### src/rtl/fetch_stage.sv
// fetch_stage: RISC-V IF stage holding the PC, driving instruction-memory word offset and the IF/ID register.
// Optional perf counters enabled by defining FETCH_PERF_CNT_EN; otherwise they read 0.
// Ports:
//   clk, rst              rising-edge clock, synchronous active-high reset
//   stall                 hold PC and IF/ID this cycle
//   pc_src, branch_target redirect request and byte target (low two bits dropped)
//   imem_offset/imem_data word offset to memory, combinational instruction returned
//   pc                    current fetch PC
//   ifid_pc, ifid_pc_plus4, ifid_inst, ifid_valid   IF/ID pipeline register
//   fetch_count, stall_count, flush_count           perf counters
module fetch_stage #(
  parameter logic [31:0] PC_RESET = 32'h0000_0000,
  parameter logic [31:0] NOP_INST = 32'h0000_0033,
  parameter int IMEM_ADDR_W = 6
) (
  input  logic clk,
  input  logic rst,
  input  logic stall,
  input  logic pc_src,
  input  logic [31:0] branch_target,
  output logic [IMEM_ADDR_W-1:0] imem_offset,
  input  logic [31:0] imem_data,
  output logic [31:0] pc,
  output logic [31:0] ifid_pc,
  output logic [31:0] ifid_pc_plus4,
  output logic [31:0] ifid_inst,
  output logic ifid_valid,
  output logic [31:0] fetch_count,
  output logic [31:0] stall_count,
  output logic [31:0] flush_count
);
  logic [31:0] pc_q, pc_d, ifid_pc_q, ifid_pc_d, ifid_pc_plus4_q, ifid_pc_plus4_d;
  logic [31:0] ifid_inst_q, ifid_inst_d, pc_plus4;
  logic ifid_valid_q, ifid_valid_d, hold;
  // redirect wins over stall; stall holds everything; otherwise advance
  always_comb begin
    pc_plus4 = pc_q + 32'd4;
    hold = pc_src | stall;
    pc_d = pc_src ? {branch_target[31:2], 2'b00} : stall ? pc_q : pc_plus4;
    ifid_pc_d = hold ? ifid_pc_q : pc_q;
    ifid_pc_plus4_d = hold ? ifid_pc_plus4_q : pc_plus4;
    ifid_inst_d = pc_src ? NOP_INST : stall ? ifid_inst_q : imem_data;
    ifid_valid_d = pc_src ? 1'b0 : stall ? ifid_valid_q : 1'b1;
  end
  always_ff @(posedge clk) begin
    if (rst) begin
      pc_q <= PC_RESET;
      ifid_pc_q <= 32'd0;
      ifid_pc_plus4_q <= 32'd4;
      ifid_inst_q <= NOP_INST;
      ifid_valid_q <= 1'b0;
    end else begin
      pc_q <= pc_d;
      ifid_pc_q <= ifid_pc_d;
      ifid_pc_plus4_q <= ifid_pc_plus4_d;
      ifid_inst_q <= ifid_inst_d;
      ifid_valid_q <= ifid_valid_d;
    end
  end
  assign imem_offset = pc_q[IMEM_ADDR_W+1:2];
  assign pc = pc_q;
  assign ifid_pc = ifid_pc_q;
  assign ifid_pc_plus4 = ifid_pc_plus4_q;
  assign ifid_inst = ifid_inst_q;
  assign ifid_valid = ifid_valid_q;
`ifdef FETCH_PERF_CNT_EN
  logic [31:0] fetch_count_q, stall_count_q, flush_count_q;
  always_ff @(posedge clk) begin
    if (rst) begin
      fetch_count_q <= 32'd0;
      stall_count_q <= 32'd0;
      flush_count_q <= 32'd0;
    end else begin
      fetch_count_q <= fetch_count_q + {31'd0, ~hold};
      stall_count_q <= stall_count_q + {31'd0, stall & ~pc_src};
      flush_count_q <= flush_count_q + {31'd0, pc_src};
    end
  end
  assign fetch_count = fetch_count_q;
  assign stall_count = stall_count_q;
  assign flush_count = flush_count_q;
`else
  assign fetch_count = 32'd0;
  assign stall_count = 32'd0;
  assign flush_count = 32'd0;
`endif
endmodule

### config.mk
export PLATFORM = ihp-sg13g2
export DESIGN_NAME = fetch_stage
export DESIGN_NICKNAME = d
export VERILOG_FILES = /design/src/rtl/fetch_stage.sv
export SDC_FILE = /design/constraint.sdc
export NUM_CORES = 1
export LEC_CHECK = 0
export ABC_AREA = 0
export BUFFER_PORTS_ARGS = -buffer_cell sg13g2_buf_2
export CAP_MARGIN = 10
export CORE_UTILIZATION = 35
export CTS_BUF_LIST = sg13g2_buf_4 sg13g2_buf_8 sg13g2_buf_16
export DETAILED_ROUTE_END_ITERATION = 8
export PLACE_DENSITY_LB_ADDON = 0.3
export SLEW_MARGIN = 20
export SYNTH_ARGS = -nofsm -noshare
export SYNTH_HDL_FRONTEND = slang
export SYNTH_SLANG_ARGS = --single-unit
### constraint.sdc
create_clock -name clk -period 3.7 [get_ports clk]
set_clock_uncertainty 0.2 [all_clocks]
set_input_delay 0.37 -clock clk [delete_from_list [all_inputs] [get_ports clk]]
set_output_delay 0.37 -clock clk [all_outputs]
set_load 0.005 [all_outputs]
==> impl_results.html, run 1 <==
<table>
<tr><th>Metric</th><th>Value</th></tr>
<tr><th colspan="2">Run status</th></tr>
<tr><td>Run status</td><td>finished, violations left</td></tr>
<tr><td>Violations in the final reports</td><td>max-fanout violations</td></tr>
<tr><th colspan="2">Worst setup path</th></tr>
<tr><td>Arr. time, crit path</td><td>2.02 ns</td></tr>
<tr><td>Element type at the critical path end</td><td>flop</td></tr>
<tr><td>Classification of the worst setup path</td><td>reg -&gt; reg</td></tr>
<tr><td>Critical Path Fanout Max</td><td>8</td></tr>
<tr><td>Reg2Reg Setup Slack</td><td>1.72 ns</td></tr>
<tr><td>Startpoint type of the worst setup path</td><td>flop</td></tr>
<tr><td>Worst setup path startpoint</td><td>pc[7]</td></tr>
<tr><td>Cell count of the worst reg-to-reg path</td><td>7</td></tr>
<tr><td>Worst path required time</td><td>3.74 ns</td></tr>
<tr><td>Startpoint of the lowest-slack register-to-register path</td><td>pc[7]</td></tr>
<tr><th colspan="2">Layout</th></tr>
<tr><td>Number of non-filler instances in the completed layout</td><td>1209</td></tr>
<tr><td>Synth-to-Final Area Change</td><td>40.97%</td></tr>
<tr><td>Filler instances</td><td>1958</td></tr>
<tr><td>Diodes inserted</td><td>0</td></tr>
<tr><td>Final nets</td><td>1274</td></tr>
<tr><td>Ratio of cells with drive above 1 in the final layout</td><td>0.2076</td></tr>
<tr><td>Post-layout instance area</td><td>16880 µm²</td></tr>
<tr><th colspan="2">STA</th></tr>
<tr><td>Worst Setup Slack, final</td><td>1.719 ns</td></tr>
<tr><td>Tightest slew margin relative to the limit</td><td>0.8107</td></tr>
<tr><td>Final cycle utilization of the critical path</td><td>0.5354</td></tr>
<tr><td>Time the worst path needs with I/O delays and setup</td><td>1.981 ns</td></tr>
<tr><td>Final slew viol count</td><td>0</td></tr>
<tr><td>Tightest Pin Transition</td><td>0.4747 ns</td></tr>
<tr><td>Unrepaired setup endpoints after global routing</td><td>no</td></tr>
<tr><td>Hold slack</td><td>0.02888 ns</td></tr>
<tr><td>Number of setup violations in the final report</td><td>0</td></tr>
<tr><td>Pins over their fanout limit</td><td>1</td></tr>
<tr><td>Fmax</td><td>0.5048 GHz</td></tr>
<tr><td>Number of hold-slack violations in the final timing report</td><td>0</td></tr>
<tr><td>Total Neg Setup Slack</td><td>0 ns</td></tr>
<tr><th colspan="2">Clock tree</th></tr>
<tr><td>Total of cells resized after clock tree synthesis</td><td>0</td></tr>
<tr><td>H-tree lvl count</td><td>5</td></tr>
<tr><td>Clock-pin slew on the worst setup and hold paths</td><td>0.02 ns</td></tr>
<tr><td>Source-to-sink clock delay at the later pin of the worst-skew pair</td><td>0.37 ns</td></tr>
<tr><td>Clock Sinks</td><td>123</td></tr>
<tr><td>TritonCTS buffer count</td><td>49</td></tr>
<tr><td>TritonCTS clock tree</td><td>done</td></tr>
<tr><td>Buffer type at the clock tree root</td><td>sg13g2_buf_8</td></tr>
<tr><td>Buffers from clock root to sink, at most</td><td>3</td></tr>
<tr><th colspan="2">Pwr</th></tr>
<tr><td>Power Dens Cells</td><td>235.4 nW/µm²</td></tr>
<tr><td>Total leakage power</td><td>1137 nW</td></tr>
<tr><td>Peak supply drop</td><td>2.907 mV</td></tr>
<tr><th colspan="2">Flow run</th></tr>
<tr><td>Max Cap Viol</td><td>0</td></tr>
<tr><th colspan="2">Placement</th></tr>
<tr><td>Port buffer count</td><td>194</td></tr>
<tr><td>Placed Cells incl. Taps</td><td>1098</td></tr>
<tr><td>Detailed Place HPWL</td><td>24760 µm</td></tr>
<tr><td>Setup slack after placement</td><td>1.618 ns</td></tr>
<tr><td>Area post-placement</td><td>14420 µm²</td></tr>
<tr><td>Routability congestion estimate from global placement</td><td>0.5782</td></tr>
<tr><th colspan="2">Synth</th></tr>
<tr><td>Most frequent cell after synthesis</td><td>sg13g2_nand2_1</td></tr>
<tr><td>Cells taking the most area after synthesis</td><td>sg13g2_dfrbpq_1 50%, sg13g2_nand2_1 9.8%, sg13g2_buf_1 9.5%</td></tr>
<tr><td>Number of warnings reported in the yosys synthesis log</td><td>1</td></tr>
<tr><td>Proportion of synthesized area in mux cells</td><td>0.001515</td></tr>
<tr><td>Synthesized-area fraction occupied by ao, oa, aoi and oai cells</td><td>0.1115</td></tr>
<tr><td>Mean instance size in the synthesized netlist</td><td>15.08 µm²</td></tr>
<tr><td>Xor/xnor cell area share of the yosys netlist</td><td>0.06424</td></tr>
<tr><td>Main combinational cell family by area after synthesis</td><td>simple AND/OR/NAND/NOR gates</td></tr>
<tr><td>Cell area after synthesis</td><td>11980 µm²</td></tr>
<tr><td>Simple-gate area share of the yosys netlist</td><td>0.1976</td></tr>
<tr><td>Synth Instances</td><td>794</td></tr>
<tr><td>Yosys top cell area share</td><td>0.5032</td></tr>
<tr><td>Proportion of synthesized chip area in sequential cells</td><td>0.5032</td></tr>
<tr><td>Number of unique standard cell types used by synthesis</td><td>32</td></tr>
<tr><td>Synth Flop Type</td><td>sg13g2_dfrbpq_1</td></tr>
<tr><td>Register bit total from synthesis</td><td>123</td></tr>
<tr><td>Cell type contributing the most total cell area after synthesis</td><td>sg13g2_dfrbpq_1</td></tr>
<tr><td>Ranking of synthesized cells by instance count</td><td>162 x sg13g2_nand2_1, 156 x sg13g2_buf_1, 123 x sg13g2_dfrbpq_1, 105 x sg13g2_a21oi_1, 38 x sg13g2_o21ai_1</td></tr>
<tr><th colspan="2">Floorplan</th></tr>
<tr><td>Horizontal die dimension</td><td>220.0 µm</td></tr>
<tr><td>Floorplan row count</td><td>48</td></tr>
<tr><td>Initial cell density of the core</td><td>0.3581</td></tr>
<tr><td>Core area</td><td>33440 µm²</td></tr>
<tr><td>Die height</td><td>220.0 µm</td></tr>
<tr><td>Ports placed on the boundary</td><td>299</td></tr>
<tr><td>Well tap count</td><td>0</td></tr>
<tr><td>Die area</td><td>48390 µm²</td></tr>
<tr><th colspan="2">Detailed routing</th></tr>
<tr><td>DRC Markers</td><td>0</td></tr>
<tr><td>Vias per cell</td><td>4.971</td></tr>
<tr><td>DR WL Metal3</td><td>14560 µm</td></tr>
<tr><td>Final antenna-violating net count</td><td>0</td></tr>
<tr><td>Via count of the routed design</td><td>6010</td></tr>
<tr><td>Routed length on Metal2</td><td>16610 µm</td></tr>
<tr><td>Routed wirelength normalized by instance count</td><td>26.25 µm</td></tr>
<tr><td>Iter 0 DRT Violations</td><td>308</td></tr>
<tr><td>Drt pass-1 iters</td><td>4</td></tr>
<tr><td>Total length of routed Metal4 wires</td><td>561 µm</td></tr>
<tr><td>DRT Wirelength</td><td>31740 µm</td></tr>
<tr><th colspan="2">Global route</th></tr>
<tr><td>Wire length of the first global-routing pass</td><td>46580 µm</td></tr>
<tr><td>Global routing usage summed across all routing layers</td><td>0.08576</td></tr>
<tr><td>Maximum number of pins on one net before global-route repair</td><td>17</td></tr>
<tr><td>Overflow left after global routing</td><td>0</td></tr>
<tr><td>Via count of the first global-routing pass</td><td>6314</td></tr>
<tr><td>Number of antenna violations at the first check in global routing</td><td>0</td></tr>
<tr><th colspan="2">Min path</th></tr>
<tr><td>Path type of the worst min-delay path</td><td>in -&gt; reg</td></tr>
<tr><td>Number of instances on the worst hold path</td><td>3</td></tr>
<tr><td>Hold Startpoint</td><td>branch_target[23]</td></tr>
</table>
==> metal layers <==
metal   global-route usage  share of wire  up-vias
Metal2              0.2068           0.52     2717
Metal1                   -              -     3203
Metal3              0.1406           0.46       86
Metal4            0.002362          0.018        4
Metal5                   0        0.00038        -
==> kinds of logic after synthesis <==
group / Yosys count
AO/OA/AOI/OAI: 146
XOR/XNOR: 53
buffers and inverters: 186
flip-flops: 123
multiplexers: 1
other: 2
AND/OR/NAND/NOR: 283
==> area by class of cell <==
class	instances	area [µm²]	share of cell area
sequential	123	6026	0.3569
multi-input combinational	483	4489	0.2659
timing repair buffer	314	3148	0.1865
tie	225	1633	0.09673
clock buffer	49	1504	0.08910
inverter	10	54.43	0.003224
clock inverter	5	27.22	0.001612
==> state kept, by name, summed over array words and instances, names as in the netlist <==
signal	flops
ifid_inst	32
ifid_pc	30
ifid_pc_plus4	30
ifid_valid	1
pc	30
==> path summary, 6_finish.rpt <==
path / end
worst min-delay path: pc[23]
worst max register to register: pc[26]
worst max-delay path: pc[26]
worst min register to register: ifid_pc[25]
==> through the flow <==
step / utilization / total power, mW
finish: 0.5048 / 3.974
global placement: 0.4312 / 2.139
floorplan: - / 2.054
detailed placement: 0.4312 / 2.143
CTS: 0.5038 / 3.987
global route: 0.5048 / 4.104
==> cells in the final DEF (no fill, tap or decap), types with 5 or more instances in the layout <==
master	count
sg13g2_buf_2	194
sg13g2_nand2_1	162
sg13g2_dfrbpq_1	123
sg13g2_tiehi	123
sg13g2_a21oi_1	105
sg13g2_tielo	102
sg13g2_buf_1	63
sg13g2_dlygate4sd3_1	57
sg13g2_o21ai_1	38
sg13g2_xor2_1	37
sg13g2_buf_8	33
sg13g2_nor2_1	30
sg13g2_nand3_1	25
sg13g2_nor3_1	20
sg13g2_xnor2_1	16
sg13g2_buf_16	16
sg13g2_inv_1	15
sg13g2_nand4_1	14
sg13g2_nor4_1	8
sg13g2_nand2b_1	5
sg13g2_nor4_2	5
==> critical path: stages (launching register included) <==
cell and delay [ns]:
sg13g2_dfrbpq_1 0.30, sg13g2_nand3_1 0.23, sg13g2_buf_1 0.21, sg13g2_nor3_2 0.31
sg13g2_buf_1 0.20, sg13g2_nand4_1 0.17, sg13g2_xor2_1 0.14, sg13g2_a21oi_1 0.09
==> power breakdown <==
part / internal (mW) / switching, mW / total, mW
Sequential: 1.87 / 0.0363 / 1.90
Combinational: 0.124 / 0.149 / 0.273
Clock: 1.28 / 0.513 / 1.80
==> what timing repair did <==
item,CTS,global route
endpoints found under the hold margin,56,2
hold buffers,55,2
setup buffers,0,0
No activity file was read; power rests on OpenSTA's default activity.
==> inputs of run 2 (changes only) <==
Clock period 3.7 ns to 1.9 ns, I/O delays scaled along.
==> impl_results.html, run 2 (synthesis gave the netlist of run 1 again) <==
<table>
<tr><th>Metric</th><th>Value</th></tr>
<tr><th colspan="2">Detailed routing</th></tr>
<tr><td>Vias per cell</td><td>4.851</td></tr>
<tr><td>DRC Markers</td><td>0</td></tr>
<tr><td>Drt pass-1 iters</td><td>4</td></tr>
<tr><td>Iter 0 DRT Violations</td><td>249</td></tr>
<tr><td>Via count of the routed design</td><td>6035</td></tr>
<tr><td>Routed wirelength normalized by instance count</td><td>25.45 µm</td></tr>
<tr><td>Final antenna-violating net count</td><td>0</td></tr>
<tr><td>DRT Wirelength</td><td>31660 µm</td></tr>
<tr><th colspan="2">Worst setup path</th></tr>
<tr><td>Worst flop-to-flop path endpoint</td><td>pc[12]</td></tr>
<tr><td>Worst setup path startpoint</td><td>pc[7]</td></tr>
<tr><td>Classification of the worst setup path</td><td>reg -&gt; reg</td></tr>
<tr><td>Startpoint of the lowest-slack register-to-register path</td><td>pc[7]</td></tr>
<tr><td>Critical Path Fanout Max</td><td>7</td></tr>
<tr><td>Startpoint type of the worst setup path</td><td>flop</td></tr>
<tr><td>Cell count of the worst reg-to-reg path</td><td>8</td></tr>
<tr><td>CP cell instances</td><td>buf_1 -&gt; nand4_1 -&gt; buf_2 -&gt; nor4_1 -&gt; xor2_1 -&gt; nand2_1 -&gt; a21oi_1 -&gt; dlygate4sd3_1</td></tr>
<tr><td>Worst path required time</td><td>1.95 ns</td></tr>
<tr><td>Arr. time, crit path</td><td>1.78 ns</td></tr>
<tr><td>Critical-path top delay cell</td><td>sg13g2_dlygate4sd3_1</td></tr>
<tr><td>Crit-path max cell delay</td><td>0.37 ns</td></tr>
<tr><td>Reg2Reg Setup Slack</td><td>0.16 ns</td></tr>
<tr><td>Element type at the critical path end</td><td>flop</td></tr>
<tr><th colspan="2">Layout</th></tr>
<tr><td>Post-layout instance area</td><td>17210 µm²</td></tr>
<tr><td>Leading cell type in the layout, fill and taps excluded</td><td>sg13g2_buf_2</td></tr>
<tr><td>Ratio of cells with drive above 1 in the final layout</td><td>0.2074</td></tr>
<tr><td>Final nets</td><td>1309</td></tr>
<tr><td>Filler instances</td><td>1939</td></tr>
<tr><td>Diodes inserted</td><td>0</td></tr>
<tr><td>Max reg flops</td><td>32</td></tr>
<tr><td>Leading cell types in the layout, fill and taps excluded</td><td>199 x sg13g2_buf_2, 161 x sg13g2_nand2_1, 123 x sg13g2_tiehi, 122 x sg13g2_dfrbpq_1, 105 x sg13g2_a21oi_1</td></tr>
<tr><td>Synth-to-Final Area Change</td><td>43.74%</td></tr>
<tr><th colspan="2">Placement</th></tr>
<tr><td>Area post-placement</td><td>14600 µm²</td></tr>
<tr><td>Port buffer count</td><td>194</td></tr>
<tr><td>Routability congestion estimate from global placement</td><td>0.5791</td></tr>
<tr><td>Detailed Place HPWL</td><td>25140 µm</td></tr>
<tr><th colspan="2">Floorplan</th></tr>
<tr><td>Die height</td><td>220.0 µm</td></tr>
<tr><td>Initial cell density of the core</td><td>0.3581</td></tr>
<tr><td>Core area</td><td>33440 µm²</td></tr>
<tr><td>Floorplan row count</td><td>48</td></tr>
<tr><td>Ports placed on the boundary</td><td>299</td></tr>
<tr><td>Die area</td><td>48390 µm²</td></tr>
<tr><td>Well tap count</td><td>0</td></tr>
<tr><td>Horizontal die dimension</td><td>220.0 µm</td></tr>
<tr><th colspan="2">Clock tree</th></tr>
<tr><td>Clock Sinks</td><td>123</td></tr>
<tr><td>H-tree lvl count</td><td>5</td></tr>
<tr><td>Buffer type at the clock tree root</td><td>sg13g2_buf_8</td></tr>
<tr><td>TritonCTS clock tree</td><td>done</td></tr>
<tr><td>TritonCTS buffer count</td><td>49</td></tr>
<tr><td>Buffers from clock root to sink, at most</td><td>3</td></tr>
<tr><td>Clock-pin slew on the worst setup and hold paths</td><td>0.03 ns</td></tr>
<tr><td>Source-to-sink clock delay at the later pin of the worst-skew pair</td><td>0.37 ns</td></tr>
<tr><th colspan="2">Pwr</th></tr>
<tr><td>Peak supply drop</td><td>6.598 mV</td></tr>
<tr><td>Total leakage power</td><td>1123 nW</td></tr>
<tr><td>Power Dens Cells</td><td>451.0 nW/µm²</td></tr>
<tr><th colspan="2">STA</th></tr>
<tr><td>Tightest Pin Transition</td><td>0.3281 ns</td></tr>
<tr><td>Number of setup violations in the final report</td><td>0</td></tr>
<tr><td>Unrepaired setup endpoints after global routing</td><td>no</td></tr>
<tr><td>Time the worst path needs with I/O delays and setup</td><td>1.735 ns</td></tr>
<tr><td>Total Neg Setup Slack</td><td>0 ns</td></tr>
<tr><td>Hold slack</td><td>0.01250 ns</td></tr>
<tr><td>Number of hold-slack violations in the final timing report</td><td>0</td></tr>
<tr><td>Fmax</td><td>0.5762 GHz</td></tr>
<tr><td>Final slew viol count</td><td>0</td></tr>
<tr><td>Final cycle utilization of the critical path</td><td>0.9134</td></tr>
<tr><td>Pins over their fanout limit</td><td>1</td></tr>
<tr><td>Tightest slew margin relative to the limit</td><td>0.8691</td></tr>
<tr><th colspan="2">Global route</th></tr>
<tr><td>Maximum number of pins on one net before global-route repair</td><td>17</td></tr>
<tr><td>Via count of the first global-routing pass</td><td>6445</td></tr>
<tr><td>Global routing usage summed across all routing layers</td><td>0.08634</td></tr>
<tr><td>Overflow left after global routing</td><td>0</td></tr>
<tr><td>Number of antenna violations at the first check in global routing</td><td>0</td></tr>
<tr><td>Wire length of the first global-routing pass</td><td>47000 µm</td></tr>
<tr><th colspan="2">Min path</th></tr>
<tr><td>Number of instances on the worst hold path</td><td>4</td></tr>
<tr><td>Path type of the worst min-delay path</td><td>in -&gt; reg</td></tr>
<tr><td>Worst hold path endpoint</td><td>ifid_inst[31]</td></tr>
<tr><td>Hold Startpoint</td><td>stall</td></tr>
<tr><th colspan="2">Run status</th></tr>
<tr><td>Run status</td><td>finished, violations left</td></tr>
<tr><td>Violations in the final reports</td><td>max-fanout violations</td></tr>
<tr><th colspan="2">Flow run</th></tr>
<tr><td>Max Cap Viol</td><td>0</td></tr>
</table>
==> run 2: changes by cell type in the layout (fill, tap and decap cells not counted), sizes merged <==
| cell | change |
|---|---|
| buf | +28 |
| dlygate4sd3 | +7 |
==> run 2: what timing repair did <==
action                     in CTS  in global routing
setup endpoints to repair       0                  1
hold endpoints to repair       65                  0
setup buffers                   0                  4
resized for setup               0                  2
hold buffers                   64                  0
==> run 2: critical path: cells and delay by family (launching register included) <==
kind                      cells  cell delay, ns
and+or+nand+nor               3            0.35
DFF                           1            0.18
buffers and inverters         3            0.66
xor gates and xnor gates      1            0.15
AOI/OAI and AO/OA             1            0.07
==> run 2: report_power, final <==
| group | switching (mW) | total (mW) | internal (mW) |
|---|---|---|---|
| Sequential | 0.0590 | 3.69 | 3.64 |
| Combinational | 0.306 | 0.562 | 0.257 |
| Clock | 1.01 | 3.51 | 2.50 |
==> run 2: metrics by stage <==
stage               setup WS, ns  total power [mW]  cells  utilization
finish                    0.1646             7.763   1244       0.5147
detailed placement        0.2706             4.181   1122       0.4366
CTS                      0.01248             7.789   1240       0.5136
global placement          0.2683             4.176   1122       0.4366
global route             0.03666             8.026   1244       0.5147
floorplan                 0.4852             3.999   1017            -
==> run 2: worst max-delay path by stage <==
stage	cells past startpoint	slack, ns	to
3_5_place_dp	6	0.27	ifid_pc_plus4[16]
3_3_place_gp	6	0.27	ifid_pc_plus4[15]
6_report	8	0.16	pc[12]
2_1_floorplan	7	0.49	pc[26]
4_1_cts	7	0.01	pc[12]
5_1_grt	8	0.04	pc[12]
==> run 2: cell type report <==
class,count,area (µm²),share of cell area
Sequential cell,123,6027,0.3502
Tie cell,225,1633,0.09487
Clock buffer,49,1504,0.08738
Multi-Input combinational cell,483,4492,0.2610
Clock inverter,5,27.22,0.001581
Timing Repair Buffer,349,3475,0.2019
Inverter,10,54.43,0.003162
==> run 2: metal layers <==
layer   wire, µm  vias up  global-route usage
Metal5         0        -                   0
Metal4       210        0                   0
Metal3     14480       62              0.1408
Metal2     16970     2695              0.2115
Metal1         -     3278                   -
==> inputs of run 3 (changes only) <==
Settings changed: HOLD_SLACK_MARGIN from default to 0.03, SLEW_MARGIN 20 to default.
==> impl_results.html, run 3 (synthesis gave the netlist of run 1 again) <==
<table>
<tr><th>Metric</th><th>Value</th></tr>
<tr><th colspan="2">Worst setup path</th></tr>
<tr><td>CP cell instances</td><td>buf_1 -&gt; nand4_1 -&gt; buf_2 -&gt; nor4_1 -&gt; xor2_1 -&gt; nand2_1 -&gt; a21oi_1 -&gt; dlygate4sd3_1</td></tr>
<tr><td>Element type at the critical path end</td><td>flop</td></tr>
<tr><td>Classification of the worst setup path</td><td>reg -&gt; reg</td></tr>
<tr><td>Arr. time, crit path</td><td>1.78 ns</td></tr>
<tr><td>Critical-path top delay cell</td><td>sg13g2_dlygate4sd3_1</td></tr>
<tr><td>Crit-path max cell delay</td><td>0.37 ns</td></tr>
<tr><td>Cell count of the worst reg-to-reg path</td><td>8</td></tr>
<tr><td>Critical Path Fanout Max</td><td>7</td></tr>
<tr><td>Startpoint type of the worst setup path</td><td>flop</td></tr>
<tr><td>Worst path required time</td><td>1.95 ns</td></tr>
<tr><th colspan="2">Flow run</th></tr>
<tr><td>Max Cap Viol</td><td>0</td></tr>
<tr><th colspan="2">Global route</th></tr>
<tr><td>Wire length of the first global-routing pass</td><td>47230 µm</td></tr>
<tr><td>Maximum number of pins on one net before global-route repair</td><td>17</td></tr>
<tr><td>Via count of the first global-routing pass</td><td>6478</td></tr>
<tr><td>Number of antenna violations at the first check in global routing</td><td>0</td></tr>
<tr><td>Global routing usage summed across all routing layers</td><td>0.08674</td></tr>
<tr><td>Overflow left after global routing</td><td>0</td></tr>
<tr><th colspan="2">Min path</th></tr>
<tr><td>Path type of the worst min-delay path</td><td>in -&gt; reg</td></tr>
<tr><td>Number of instances on the worst hold path</td><td>4</td></tr>
<tr><th colspan="2">STA</th></tr>
<tr><td>Unrepaired setup endpoints after global routing</td><td>no</td></tr>
<tr><td>Tightest slew margin relative to the limit</td><td>0.8689</td></tr>
<tr><td>Number of setup violations in the final report</td><td>0</td></tr>
<tr><td>Total Neg Setup Slack</td><td>0 ns</td></tr>
<tr><td>Pins over their fanout limit</td><td>1</td></tr>
<tr><td>Final cycle utilization of the critical path</td><td>0.9137</td></tr>
<tr><td>Tightest Pin Transition</td><td>0.3287 ns</td></tr>
<tr><td>Worst Setup Slack, final</td><td>0.1640 ns</td></tr>
<tr><td>Fmax</td><td>0.5760 GHz</td></tr>
<tr><td>Number of hold-slack violations in the final timing report</td><td>0</td></tr>
<tr><td>Hold slack</td><td>0.04090 ns</td></tr>
<tr><td>Time the worst path needs with I/O delays and setup</td><td>1.736 ns</td></tr>
<tr><td>Final slew viol count</td><td>0</td></tr>
<tr><th colspan="2">Detailed routing</th></tr>
<tr><td>DRT Wirelength</td><td>31810 µm</td></tr>
<tr><td>Drt pass-1 iters</td><td>4</td></tr>
<tr><td>Iter 0 DRT Violations</td><td>214</td></tr>
<tr><td>Total length of routed Metal4 wires</td><td>436 µm</td></tr>
<tr><td>Routed wirelength normalized by instance count</td><td>25.45 µm</td></tr>
<tr><td>Final antenna-violating net count</td><td>0</td></tr>
<tr><td>DRC Markers</td><td>0</td></tr>
<tr><td>Via count of the routed design</td><td>6068</td></tr>
<tr><td>Vias per cell</td><td>4.854</td></tr>
<tr><td>DR WL Metal3</td><td>14460 µm</td></tr>
<tr><td>Routed length on Metal2</td><td>16920 µm</td></tr>
<tr><th colspan="2">Floorplan</th></tr>
<tr><td>Horizontal die dimension</td><td>220.0 µm</td></tr>
<tr><td>Core area</td><td>33440 µm²</td></tr>
<tr><td>Floorplan row count</td><td>48</td></tr>
<tr><td>Initial cell density of the core</td><td>0.3581</td></tr>
<tr><td>Die height</td><td>220.0 µm</td></tr>
<tr><td>Well tap count</td><td>0</td></tr>
<tr><td>Die area</td><td>48390 µm²</td></tr>
<tr><td>Ports placed on the boundary</td><td>299</td></tr>
<tr><th colspan="2">Clock tree</th></tr>
<tr><td>Buffer type at the clock tree root</td><td>sg13g2_buf_8</td></tr>
<tr><td>Source-to-sink clock delay at the later pin of the worst-skew pair</td><td>0.37 ns</td></tr>
<tr><td>Clock-pin slew on the worst setup and hold paths</td><td>0.03 ns</td></tr>
<tr><td>Clock Sinks</td><td>123</td></tr>
<tr><td>H-tree lvl count</td><td>5</td></tr>
<tr><td>TritonCTS clock tree</td><td>done</td></tr>
<tr><td>Buffers from clock root to sink, at most</td><td>3</td></tr>
<tr><td>TritonCTS buffer count</td><td>49</td></tr>
<tr><th colspan="2">Layout</th></tr>
<tr><td>Number of non-filler instances in the completed layout</td><td>1250</td></tr>
<tr><td>Leading cell types in the layout, fill and taps excluded</td><td>199 x sg13g2_buf_2, 161 x sg13g2_nand2_1, 123 x sg13g2_tiehi, 122 x sg13g2_dfrbpq_1, 105 x sg13g2_a21oi_1</td></tr>
<tr><td>Synth-to-Final Area Change</td><td>44.56%</td></tr>
<tr><td>Leading cell type in the layout, fill and taps excluded</td><td>sg13g2_buf_2</td></tr>
<tr><td>Diodes inserted</td><td>0</td></tr>
<tr><td>Final nets</td><td>1315</td></tr>
<tr><td>Post-layout util</td><td>0.5176</td></tr>
<tr><td>Max reg flops</td><td>32</td></tr>
<tr><td>Ratio of cells with drive above 1 in the final layout</td><td>0.2064</td></tr>
<tr><th colspan="2">Run status</th></tr>
<tr><td>Run status</td><td>finished, violations left</td></tr>
<tr><td>Violations in the final reports</td><td>max-fanout violations</td></tr>
<tr><th colspan="2">Placement</th></tr>
<tr><td>Routability congestion estimate from global placement</td><td>0.5791</td></tr>
<tr><td>Port buffer count</td><td>194</td></tr>
<tr><td>Detailed Place HPWL</td><td>25140 µm</td></tr>
<tr><td>Placed Cells incl. Taps</td><td>1122</td></tr>
<tr><td>Setup slack after placement</td><td>0.2706 ns</td></tr>
<tr><th colspan="2">Pwr</th></tr>
<tr><td>Total leakage power</td><td>1119 nW</td></tr>
<tr><td>Power Dens Cells</td><td>448.8 nW/µm²</td></tr>
<tr><td>Peak supply drop</td><td>6.590 mV</td></tr>
</table>
-- run 3: cell count changes in the layout (fill, tap and decap cells not counted) --
cell and delta:
sg13g2_dlygate4sd3_1 +6
-- run 3: per-layer routing --
layer,vias up,track usage,share of wire
Metal1,3289,-,-
Metal2,2712,0.2130,0.53
Metal3,67,0.1410,0.45
Metal4,0,0,0.014
Metal5,-,0,0
-- run 3: final cells by class --
cell class              count  area (µm²)
clock buffers              49        1504
clock inverters             5       27.22
fillers                  1932       16130
inverters                  10       54.43
multi-input cells         483        4492
flip-flops and latches    123        6027
tie cells                 225        1633
repair buffers            355        3573
-- run 3: repair_timing --
item,4_1_cts,5_1_grt
setup endpoints to repair,0,1
setup buffers,0,4
resized for setup,0,2
hold buffers,70,0
endpoints found under the hold margin,66,0
-- run 3: worst max-delay path, delay by kind of cell (launching register included) --
family                 cells  cell delay, ns
AND/OR/NAND/NOR            3            0.35
flip-flops                 1            0.18
XOR/XNOR                   1            0.15
buffers and inverters      3            0.66
AO/OA/AOI/OAI              1            0.07
-- run 3: through the flow --
stage          power (mW)  cell area, µm²
2_1_floorplan       3.999           13590
3_3_place_gp        4.176           14600
3_5_place_dp        4.181           14600
4_1_cts             7.795           17270
5_1_grt             8.033           17310
6_report            7.769           17310
-- run 3: power breakdown --
part           total [mW]  switching, mW  internal [mW]
clock                3.50           1.00           2.50
sequential           3.69         0.0592           3.64
combinational       0.570          0.308          0.262
total                7.77           1.37           6.40
-- run 3: final timing paths --
kind / startpoint / to / slack, ns
setup / recovery: pc[7] / pc[12] / 0.16
hold / removal: pc_src / pc[15] / 0.04
setup reg to reg: pc[7] / pc[12] / 0.16
hold reg to reg: ifid_pc[6] / ifid_pc[6] / 0.10
